### config.mk
export PLATFORM = asap7
export DESIGN_NAME = serial_add_arbiter
export DESIGN_NICKNAME = d
export VERILOG_FILES = /design/src/rtl/serial_add_arbiter.sv
export SDC_FILE = /design/constraint.sdc
export NUM_CORES = 1
export LEC_CHECK = 0
export BUFFER_PORTS_ARGS = -buffer_cell BUFx2_ASAP7_75t_R
export CAP_MARGIN = 20
export CELL_PAD_IN_SITES_DETAIL_PLACEMENT = 1
export CELL_PAD_IN_SITES_GLOBAL_PLACEMENT = 1
export CORE_MARGIN = 1.2
export CORE_UTILIZATION = 40
export CORNER = BC
export DETAILED_ROUTE_END_ITERATION = 10
export PLACE_DENSITY_LB_ADDON = 0.1
export SYNTH_ARGS = -nofsm -noshare
export SYNTH_HDL_FRONTEND = slang
export SYNTH_HIERARCHICAL = 1
export SYNTH_MINIMUM_KEEP_SIZE = 0
export SYNTH_SLANG_ARGS = --single-unit
### constraint.sdc
# times in ps, capacitances in fF
create_clock -name clk -period 190 [get_ports clk]
set_input_delay 9.5 -clock clk [delete_from_list [all_inputs] [get_ports clk]]
set_output_delay 9.5 -clock clk [all_outputs]
set_load 1 [all_outputs]
### src/rtl/serial_add_arbiter.sv
// Two-requester round-robin front end for a single bit-serial adder.
// The winner's operands are captured and added LSB-first over WIDTH cycles.

module fulladder (
  input  logic a_i,
  input  logic b_i,
  input  logic ci_i,
  output logic s_o,
  output logic co_o
);
  assign s_o  = a_i ^ b_i ^ ci_i;
  assign co_o = (a_i & b_i) | (ci_i & (a_i ^ b_i));
endmodule

module serial_add_arbiter #(
  parameter int WIDTH = 16
) (
  input  logic             clk,
  input  logic             rst_n,
  input  logic             req0,
  input  logic [WIDTH-1:0] a0,
  input  logic [WIDTH-1:0] b0,
  input  logic             cin0,
  input  logic             req1,
  input  logic [WIDTH-1:0] a1,
  input  logic [WIDTH-1:0] b1,
  input  logic             cin1,
  output logic             gnt0,
  output logic             gnt1,
  output logic             busy,
  output logic             done,
  output logic             owner,
  output logic [WIDTH-1:0] sum,
  output logic             cout
);
  localparam int CW = $clog2(WIDTH);

  typedef enum logic [1:0] {S_IDLE, S_RUN, S_DONE} state_e;

  state_e           state_q, state_d;
  logic [WIDTH-1:0] a_sh_q, a_sh_d, b_sh_q, b_sh_d, s_sh_q, s_sh_d;
  logic [CW-1:0]    cnt_q, cnt_d;
  logic             carry_q, carry_d;
  logic             last_q, last_d;
  logic             winner_q, winner_d;
  logic             gnt0_q, gnt0_d, gnt1_q, gnt1_d, done_q, done_d;
  logic             owner_q, owner_d, cout_q, cout_d;
  logic [WIDTH-1:0] sum_q, sum_d;
  logic             fa_s, fa_co;
  logic             pick1;

  fulladder u_fa (
    .a_i  (a_sh_q[0]),
    .b_i  (b_sh_q[0]),
    .ci_i (carry_q),
    .s_o  (fa_s),
    .co_o (fa_co)
  );

  // With both requesting, the one that was not served last wins.
  assign pick1 = req1 & (~req0 | ~last_q);

  always_comb begin
    // NOTE: every next-state signal gets a default first, so no path leaves one unassigned and no latch is inferred.
    state_d  = state_q;
    a_sh_d   = a_sh_q;
    b_sh_d   = b_sh_q;
    s_sh_d   = s_sh_q;
    cnt_d    = cnt_q;
    carry_d  = carry_q;
    last_d   = last_q;
    winner_d = winner_q;
    owner_d  = owner_q;
    sum_d    = sum_q;
    cout_d   = cout_q;
    gnt0_d   = 1'b0;
    gnt1_d   = 1'b0;
    done_d   = 1'b0;
    unique case (state_q)
      S_IDLE: begin
        if (req0 | req1) begin
          winner_d = pick1;
          last_d   = pick1;
          a_sh_d   = pick1 ? a1 : a0;
          b_sh_d   = pick1 ? b1 : b0;
          carry_d  = pick1 ? cin1 : cin0;
          cnt_d    = '0;
          gnt0_d   = ~pick1;
          gnt1_d   = pick1;
          state_d  = S_RUN;
        end
      end
      S_RUN: begin
        a_sh_d  = a_sh_q >> 1;
        b_sh_d  = b_sh_q >> 1;
        s_sh_d  = {fa_s, s_sh_q[WIDTH-1:1]};
        carry_d = fa_co;
        cnt_d   = cnt_q + 1'b1;
        if (cnt_q == CW'(WIDTH - 1)) begin
          // The last sum bit is folded in here so sum is complete on DONE entry.
          sum_d   = {fa_s, s_sh_q[WIDTH-1:1]};
          cout_d  = fa_co;
          owner_d = winner_q;
          done_d  = 1'b1;
          state_d = S_DONE;
        end
      end
      S_DONE:  state_d = S_IDLE;
      default: state_d = S_IDLE;
    endcase
  end

  // NOTE: state registers use non-blocking assignments so every flop samples pre-edge values.
  always_ff @(posedge clk or negedge rst_n) begin
    if (!rst_n) begin
      state_q  <= S_IDLE;
      a_sh_q   <= '0;
      b_sh_q   <= '0;
      s_sh_q   <= '0;
      cnt_q    <= '0;
      carry_q  <= 1'b0;
      last_q   <= 1'b1;
      winner_q <= 1'b0;
      gnt0_q   <= 1'b0;
      gnt1_q   <= 1'b0;
      done_q   <= 1'b0;
      owner_q  <= 1'b0;
      sum_q    <= '0;
      cout_q   <= 1'b0;
    end else begin
      state_q  <= state_d;
      a_sh_q   <= a_sh_d;
      b_sh_q   <= b_sh_d;
      s_sh_q   <= s_sh_d;
      cnt_q    <= cnt_d;
      carry_q  <= carry_d;
      last_q   <= last_d;
      winner_q <= winner_d;
      gnt0_q   <= gnt0_d;
      gnt1_q   <= gnt1_d;
      done_q   <= done_d;
      owner_q  <= owner_d;
      sum_q    <= sum_d;
      cout_q   <= cout_d;
    end
  end

  assign gnt0  = gnt0_q;
  assign gnt1  = gnt1_q;
  assign busy  = (state_q != S_IDLE);
  assign done  = done_q;
  assign owner = owner_q;
  assign sum   = sum_q;
  assign cout  = cout_q;

endmodule

# Yosys cells after proc, flatten, opt, wreduce, memory -nomap -nowiden
# Index checks and enable logic that the tools add are counted.
[word_totals]
register_bits = 78
input_bits = 70
wordCells = 57
[classes]
addsub = 1
eq_ne = 4
mux = 20
n_bitwise = 11
reduce_logical = 7
[op_table]
columns = ["operator", "count"]
rows = [
  ["2-to-1 mux 16 bit", 4],
  ["one-hot mux 16 bit (2 select lines)", 2],
  ["2-to-1 mux 1 bit", 8],
  ["one-hot mux 4 bit (2 select lines)", 1],
  ["AND reduction 2 bit", 4],
  ["adder 4 x 1 -> 4 bit, second input constant", 1],
  ["equality test 4 bit, second input constant", 1],
  ["2-to-1 mux 2 bit", 2],
  ["2-to-1 mux 4 bit", 1],
  ["inequality test 2 bit, second input constant", 2],
  ["one-hot mux 2 bit (2 select lines)", 1],
  ["nonzero test 2 bit", 2],
  ["bitwise AND 1 bit", 3],
  ["inverter 1 bit", 3],
  ["bitwise OR 1 bit", 3],
  ["equality test 2 x 1 -> 1 bit, second input constant", 1],
  ["zero test 2 bit", 1],
  ["one-hot mux 1 bit (2 select lines)", 1],
  ["bitwise XOR 1 bit", 2],
]

# Logic depth before layout (Yosys ltp)
# Gate-level depths: netlist of the first run.
[logic_depth]
word_depth = 6
ltp_mapped = 6
mapped_depth_nobuf = 6

# By module
# The synthesis of the first run kept the hierarchy.
[by_module_without_submodules]
columns = ["mod", "n_inst", "cells_per_inst", "area_per_inst_um2", "seq_area_each_um2"]
rows = [
  ["serial_add_arbiter", 1, 370, 59.370, 29.189],
  ["fulladder", 1, 3, 0.350, 0.000],
]

# Worst setup path after synthesis of the first run
# Ideal clock, no wire load.
[synth_timing]
kind = "register -> register"
startpoint = "register cnt_q[0]"
endpoint = "register owner_q (netlist: owner)"
t_arrival_ps = 159.1
required_ps = 175.4
setup_slack_ps = 16.2
path_stages_with_launch = 7
n_path_buf = 2
cell_sequence = "DFFASRHQNx1 > BUFx6f > OR4x1 > OR3x2 > BUFx6f > NAND2x1 > OA21x2"
[synth_between]
elab_chain_len = 2
[synth_lines]
columns = ["item", "line", "rtl"]
rows = [
  ["start: declaration", "42", "logic [CW-1:0] cnt_q, cnt_d;"],
  ["start signal: assignment", "135", "cnt_q <= cnt_d;"],
  ["equality test 4 bit", "99", "if (cnt_q == CW'(WIDTH - 1)) begin"],
  ["AND reduction 2 bit (no line)", "--", ""],
  ["end signal: assignment", "142", "owner_q <= owner_d;"],
  ["end: declaration", "47", "logic owner_q, owner_d, cout_q, cout_d;"],
]
# No other way between the ends.
# A chain may end at the register's enable or synchronous reset.

# Final worst setup path of the first run
[layout_timing]
startpoint = "register cnt_q[2]"
endpoint = "register owner_q (netlist: owner)"
# The elaborated chain is that of the path after synthesis.

==> impl_metrics.tcl, run 1 <==
set metrics [dict create \
    finalHoldViolCount 0 \
    coreArea_um2 144 \
    finalWeightedCongestion 0.525 \
    end_kind "flop" \
    grt_max_degree 35 \
    crit_arrival_ps 219 \
    num-nets-final 697 \
    power_density_mw_per_mm2 43700 \
    synth.yosys.warnings 33 \
    timing.fmax_mhz 5420 \
    cts.sinks 77 \
    drt_wl_total_um 1470 \
    grt_pass1_wl_um 2340 \
    cts_root_buf "BUFx4" \
    fill_cells 1060 \
    reg2regPathDepth 5 \
    fp.dieArea_um2 214 \
    first_iter_violations 53 \
    relSlewSlack 0.747 \
    grt_pass1_vias 4630 \
    fin_skew_ps 2.74 \
    slew_violations 0 \
    routed_via_density 6.49 \
    die_h_um 14.6 \
    hold_path.class "input port to flop" \
    initial_core_util 0.414 \
    grt.overflow.total 0 \
    rsz0062_at_grt "false" \
    drv_cap 0 \
    crit_required_ps 224 \
    ioPinCount 92 \
    fin_setup_tns_ps 0 \
    drive_above_1_share 0.450 \
    cts_tree "done" \
    finalCriticalPeriod_ps 184 \
    clock_latency_ps 47 \
    syn_area_um2 59.7 \
    diodes 0 \
    synth.distinct_cells 27 \
    holdPathStages 5 \
    area_growth_pct 33.5 \
    worstSetupPathType "flop to flop" \
    status "finished clean" \
    vias 4664 \
    ctsHtreeMaxLevel 3 \
    numCtsBuffers 9 \
    final_antenna_net_count 0 \
    finalNonFillerCells 719 \
    port_buffers 91 \
    synth-seq-cells 77 \
    start_kind "flop" \
    synthCells 373 \
    routedWlPerCell_um 2.04 \
    p_leak_uw 0.0367 \
    multi_input_area_um2 25.9 \
    drt-pass1-iter-count 4 \
    worstMarginPinSlew_ps 80.9 \
    cp_max_fo 18 \
    die_w_um 14.6 \
    cts.path.max_buffers 2 \
    clk_pin_slew_ps 19 \
    grt_use_total 0.0857 \
    syn_area_per_cell_um2 0.160 \
    ir_drop_mv 9.76 \
    layout.area.seq_um2 29.2 \
    dp_cells 615 \
    hpwlAfterDp_um 975 \
    period_share 0.971 \
    rows 44 \
    setup_viol 0 \
    drc 0 \
    yosysSeqAreaShare 0.489 \
]
-- cells in the mapped netlist, drive strengths merged --
| cell | instances | area [um^2] |
|---|---|---|
| OR2 | 4 | 0.350 |
| AO21 | 51 | 4.46 |
| OA211 | 33 | 3.85 |
| FA | 1 | 0.204 |
| AOI21 | 30 | 3.50 |
| OR3 | 2 | 0.190 |
| INV | 35 | 1.63 |
| NOR2 | 4 | 0.350 |
| TIEHI | 1 | 0.0437 |
| OR4 | 2 | 0.204 |
| AOI211 | 19 | 3.32 |
| NAND2 | 4 | 0.350 |
| OAI21 | 3 | 0.350 |
| BUF | 35 | 3.05 |
| AND3 | 14 | 1.22 |
| AO22 | 2 | 0.262 |
| DFFASRHQN | 77 | 29.2 |
| OAI22 | 30 | 4.37 |
| AND2 | 17 | 1.90 |
| OA21 | 9 | 0.919 |
-- final timing paths --
| kind | start | endpoint | slack (ps) |
|---|---|---|---|
| setup / recovery | cnt_q[2] | owner | 6 |
| min in group asynchronous | rst_n | sum[9] | 12 |
| hold / removal | b0[10] | b_sh_q[10] | 2 |
| hold reg to reg | b_sh_q[1] | b_sh_q[1] | 38 |
| setup reg to reg | cnt_q[2] | owner | 6 |
| max in group asynchronous | rst_n | last_q | 148 |
-- routing by layer --
layer | GRT usage | routed length, um
M2 | 0.175 | 513
M3 | 0.181 | 760
M4 | 0.0337 | 130
M5 | 0.0282 | 65
M6 | 0 | 0
M7 | 0 | 0
-- cell type report --
type,instances,share of cell area
tie,77,0.0422
tap,88,0.0322
clock inverter,4,0.00421
timing repair buffer,201,0.191
sequential,77,0.366
multi-input combinational,225,0.324
inverter,35,0.0205
clock buffer,12,0.0196
-- cells by family after synthesis --
kind of cell / share of synthesized area
AO/OA/AOI/OAI: 0.352
adder cells (fa/ha/maj): 0.00342
AND/OR/NAND/NOR: 0.0764
buffers and inverters: 0.0784
other: 0.000732
flip-flops: 0.489
-- stage by stage --
step / hold slack, ps / worst slack, ps / instance area (um^2) / util / total power (uW)
5_1_grt: 0.275 / 4.34 / 79.7 / 0.552 / 3610
6_report: 2.28 / 5.58 / 79.7 / 0.552 / 3480
4_1_cts: 0.00742 / 0.579 / 79.3 / 0.549 / 3490
3_3_place_gp: 20.7 / 14.4 / 71.4 / 0.494 / 2950
2_1_floorplan: -16.3 / 16.2 / 63.0 / - / 2710
3_5_place_dp: 20.0 / 13.7 / 71.4 / 0.494 / 2970
-- worst max-delay path, stage by stage, from the launching register on --
cell and delay [ps]:
DFFASRHQNx1 47, OR4x1 31, OR3x2 34, BUFx6f 20, NAND2x1 13, OA21x2 17
-- cells in the final DEF (no fill, tap or decap) --
| master | count |
|---|---|
| AND2x2 | 9 |
| AND2x4 | 8 |
| AND3x1 | 14 |
| AO21x1 | 51 |
| AO22x1 | 2 |
| AOI211x1 | 19 |
| AOI21x1 | 30 |
| BUFx12 | 2 |
| BUFx2 | 179 |
| BUFx3 | 18 |
| BUFx4 | 9 |
| BUFx6f | 4 |
| BUFx8 | 1 |
| DFFASRHQNx1 | 77 |
| FAx1 | 1 |
| INVx1 | 32 |
| INVx3 | 4 |
| INVx4 | 2 |
| INVx5 | 1 |
| NAND2x1 | 4 |
| NOR2x1 | 4 |
| OA211x2 | 33 |
| OA21x2 | 9 |
| OAI21x1 | 3 |
| OAI22x1 | 30 |
| OR2x2 | 4 |
| OR3x1 | 1 |
| OR3x2 | 1 |
| OR4x1 | 2 |
| TIEHIx1 | 77 |
-- power breakdown --
part / switching, uW / internal [uW] / total [uW]
Sequential: 238 / 1030 / 1260
Combinational: 895 / 873 / 1770
Clock: 227 / 220 / 448
-- state kept, by name (all words and copies together), names as in the netlist --
register	cells
state_q	2
last_q	1
gnt1	1
b_sh_q	16
cout	1
sum	16
owner	1
a_sh_q	16
gnt0	1
carry_q	1
s_sh_q	15
winner_q	1
cnt_q	4
done	1
-- what timing repair did --
action / in CTS / in global routing
hold endpoints to repair: 53 / 5
gates resized for setup: 0 / 1
setup buffers: 0 / 0
hold buffers: 83 / 5
setup endpoints to repair: 0 / 6
(Power assumes the default switching activity.)
==> run 2: changes to the inputs <==
SETUP_SLACK_MARGIN = 50.0   (was unset)
==> impl_metrics.tcl, run 2 (synthesis results as in run 1) <==
set metrics [dict create \
    rows 44 \
    path_buf_inv 1 \
    clk_pin_slew_ps 18 \
    routedWlPerCell_um 2.10 \
    timing.fmax_mhz 5720 \
    crit_slowest_cell "DFFASRHQNx1" \
    cts.path.max_buffers 2 \
    finalWeightedCongestion 0.551 \
    drt_wl_total_um 1550 \
    finalHoldViolCount 0 \
    first_iter_violations 116 \
    diodes 0 \
    numCtsBuffers 9 \
    grt_max_degree 43 \
    rsz0062_at_grt "true" \
    cts_root_buf "BUFx4" \
    vias 4852 \
    finalNonFillerCells 740 \
    initial_core_util 0.414 \
    crit_family "simple AND/OR/NAND/NOR gates" \
    end_kind "flop" \
    cts_tree "done" \
    drv_cap 0 \
    start_kind "flop" \
    die_w_um 14.6 \
    power_density_mw_per_mm2 44900 \
    mostFrequentLayoutCells "BUFx2, DFFASRHQNx1, TIEHIx1, AO21x1, OA211x2" \
    fin_util 0.589 \
    slew_violations 0 \
    coreArea_um2 144 \
    crit_arrival_ps 208 \
    status "finished clean" \
    setup_viol 0 \
    top_layer "M5" \
    fin_setup_tns_ps 0 \
    clock_latency_ps 47 \
    fp.dieArea_um2 214 \
    crit_chain "OR4x1, OR3x2, BUFx4f, AND2x4, AOI21x1" \
    m3_length_um 784 \
    fill_cells 1036 \
    crit_path_max_incr_delay_ps 44 \
    port_buffers 91 \
    hold_path.class "input port to flop" \
    ir_drop_mv 8.72 \
    ctsHtreeMaxLevel 3 \
    num-nets-final 719 \
    crit_required_ps 223 \
    wl_m2_um 547 \
    cts.sinks 77 \
    grt_pass1_wl_um 2420 \
    relSlewSlack 0.738 \
    die_h_um 14.6 \
    dp_cells 617 \
    final_common_cell "BUFx2" \
    drt-pass1-iter-count 2 \
    hpwlAfterDp_um 964 \
    drc 0 \
    ioPinCount 92 \
    period_share 0.920 \
    drive_above_1_share 0.485 \
    grt_use_total 0.0888 \
    final_antenna_net_count 0 \
    grt.overflow.total 0 \
    area_growth_pct 42.4 \
    worstMarginPinSlew_ps 83.9 \
    route.m4.wl_um 165 \
    grt_pass1_vias 4779 \
    fin_skew_ps 2.74 \
    finalCriticalPeriod_ps 175 \
    worstSetupPathType "flop to flop" \
    cp_max_fo 7 \
    p_leak_uw 0.0454 \
    routed_via_density 6.56 \
]
-- run 2: cell count changes in the layout (fill, tap and decap cells not counted), moves of 3 or more --
cell,previous run,this run
NAND2x2,0,3
NAND2x1,4,1
BUFx12f,0,3
BUFx6f,4,31
AND2x2,9,1
BUFx2,179,169
INVx1,32,28
AND2x4,8,16
-- run 2: metrics by stage --
step | hold WS [ps] | setup slack, ps | cell area [um^2] | power, uW
after floorplan | -16.3 | 19.1 | 64.4 | 2820
after global placement | 18.1 | 13.0 | 72.1 | 3010
after detailed placement | 19.2 | 13.8 | 72.1 | 3030
after CTS | 0.00771 | 16.3 | 83.1 | 3730
after global routing | -0.499 | 12.1 | 85.0 | 3960
final | 0.624 | 15.3 | 85.0 | 3820
-- run 2: worst reg2reg max path, delay by kind of cell (launching register included) --
kind,cells,stage delay [ps]
simple gates,3,84
flops,1,44
buf+inv,1,25
compound gates,1,8
-- run 2: final timing paths --
path / start / slack, ps / cells past startpoint / to
max: cnt_q[1] / 15 / 5 / sum[7]
min: b1[8] / 0.6 / 4 / b_sh_q[8]
max reg2reg: cnt_q[1] / 15 / 5 / sum[7]
min reg2reg: b_sh_q[1] / 38 / 1 / b_sh_q[1]
max in group asynchronous: rst_n / 135 / 5 / last_q
min in group asynchronous: rst_n / 11 / 5 / sum[4]
-- run 2: metal layers --
layer  up-vias  global-route usage
M2        2694               0.188
M3         292               0.183
M5           0              0.0279
M6           0                   0
M7           -                   0
M1        1803                   -
M4          63              0.0345
-- run 2: area by class of cell --
type | instances | area, um^2 | area share
Multi-Input combinational cell | 226 | 26.8 | 0.316
Inverter | 35 | 1.78 | 0.0209
Tie cell | 77 | 3.37 | 0.0396
Clock inverter | 2 | 0.175 | 0.00206
Timing Repair Buffer | 222 | 19.5 | 0.229
Clock buffer | 13 | 1.63 | 0.0192
Tap cell | 88 | 2.57 | 0.0302
Sequential cell | 77 | 29.2 | 0.343
-- run 2: timing repair --
action / in CTS / in global routing
gates resized for setup: 55 / 25
endpoints found under the hold margin: 49 / 6
hold buffers: 75 / 3
pin swaps: 13 / 30
cloned: 5 / 4
setup buffers: 15 / 6
endpoints found under the setup margin: 77 / 77
-- run 2: where the power goes --
part,internal [uW],switching [uW]
registers,1030,247
logic,1130,984
clock network,220,213
==> run 3: changes to the inputs <==
CORE_UTILIZATION = 45   (was 40)
==> impl_metrics.tcl, run 3 (synthesis results as in run 1) <==
set metrics [dict create \
    status "finished clean" \
    grt_pass1_vias 4978 \
    grt_use_total 0.105 \
    finalNonFillerCells 748 \
    numCtsBuffers 9 \
    drc 0 \
    final_common_cell "BUFx2" \
    wl_m2_um 567 \
    route.m4.wl_um 175 \
    cts.sinks 77 \
    routed_via_density 6.76 \
    reg2reg_from "cnt_q[0]" \
    fp.dieArea_um2 194 \
    period_share 0.906 \
    cts_tree "done" \
    p_leak_uw 0.0461 \
    slew_violations 0 \
    ctsHtreeMaxLevel 3 \
    critPathLaunch "cnt_q[0]" \
    area_growth_pct 44.6 \
    top_layer "M5" \
    crit_arrival_ps 207 \
    setup_viol 0 \
    finalCriticalPeriod_ps 172 \
    m3_length_um 882 \
    fin_skew_ps 3.56 \
    hpwlAfterDp_um 952 \
    drv_cap 0 \
    finalHoldViolCount 0 \
    cts_root_buf "BUFx4" \
    dp_cells 614 \
    final_antenna_net_count 0 \
    vias 5054 \
    ioPinCount 92 \
    drt_wl_total_um 1700 \
    routedWlPerCell_um 2.27 \
    ir_drop_mv 13.1 \
    fin_setup_tns_ps 0 \
    initial_core_util 0.460 \
    first_iter_violations 112 \
    port_buffers 91 \
    clock_latency_ps 49 \
    hold_path.class "input port to flop" \
    reg2reg_to "owner" \
    power_density_mw_per_mm2 45600 \
    final.setup.worst_slack_ps 17.9 \
    worstMarginPinSlew_ps 92.5 \
    diodes 0 \
    grt.overflow.total 0 \
    coreArea_um2 130 \
    finalPower_uw 3940 \
    critPathCapture "owner" \
    start_kind "flop" \
    relSlewSlack 0.711 \
    timing.fmax_mhz 5810 \
    worstSetupPathType "flop to flop" \
    r2r_slack_ps 18 \
    grt_pass1_wl_um 2560 \
    num-nets-final 730 \
    clk_pin_slew_ps 19 \
    end_kind "flop" \
    crit_required_ps 225 \
    drt-pass1-iter-count 4 \
    drive_above_1_share 0.494 \
    cp_max_fo 5 \
    rows 42 \
    die_h_um 13.9 \
    reg2regPathDepth 5 \
    mostFrequentLayoutCells "BUFx2, DFFASRHQNx1, TIEHIx1, AO21x1, OA211x2" \
    rsz0062_at_grt "true" \
    grt_max_degree 28 \
    cts.path.max_buffers 2 \
    finalWeightedCongestion 0.555 \
    die_w_um 13.9 \
    pre_cts_slack_ps 13.8 \
]
[run 3: cell types whose count changed in the layout (fill, tap and decap cells not counted), sizes merged]
cell,change
INV,+2
BUF,+9
OR3,+1
[run 3: through the flow]
stage,hold slack [ps],instance area [um^2],utilization
floorplan,-16.3,64.4,-
global placement,29.1,72.3,0.557
detailed placement,29.1,72.3,0.557
CTS,0.0424,84.3,0.649
global route,-0.686,86.4,0.665
finish,0.655,86.4,0.665
[run 3: layout make-up]
cell class	instances	area [um^2]
Fill cell	997	43.5
Sequential cell	77	29.2
Multi-Input combinational cell	227	27.1
Tap cell	84	2.45
Tie cell	77	3.37
Clock inverter	4	0.350
Timing Repair Buffer	232	20.8
Clock buffer	12	1.40
Inverter	35	1.72
[run 3: routing by layer]
layer	GRT usage	vias up
M7	0	-
M3	0.220	351
M4	0.0335	67
M5	0.0387	0
M1	-	1828
M6	0	0
M2	0.218	2808
[run 3: report_power, final]
group          switching, uW  internal, uW
Sequential               255          1030
Clock                    231           193
Combinational           1030          1200
Total                   1520          2420
[run 3: worst min path at each step]
stage,startpoint,endpoint,slack (ps),cells past startpoint
final,a1[0],a_sh_q[0],0.7,4
after global routing,b1[6],b_sh_q[6],-0.7,4
after CTS,b0[5],b_sh_q[5],0.04,5
after detailed placement,b0[4],b_sh_q[4],29,3
after global placement,a0[14],a_sh_q[14],29,3
after floorplan,rst_n,last_q,-16,0
[run 3: worst max-delay path: stages (launching register included)]
cell	delay, ps
DFFASRHQNx1	45
OR4x1	33
OR3x2	36
BUFx6f	20
NAND2x2	7
OA21x2	16
[run 3: repair_timing]
action | 4_1_cts | 5_1_grt
resized for setup | 55 | 23
gates cloned | 10 | 5
hold buffers | 82 | 2
endpoints found under the hold margin | 61 | 2
pin swaps | 18 | 22
setup buffers | 16 | 3
setup endpoints to repair | 72 | 78
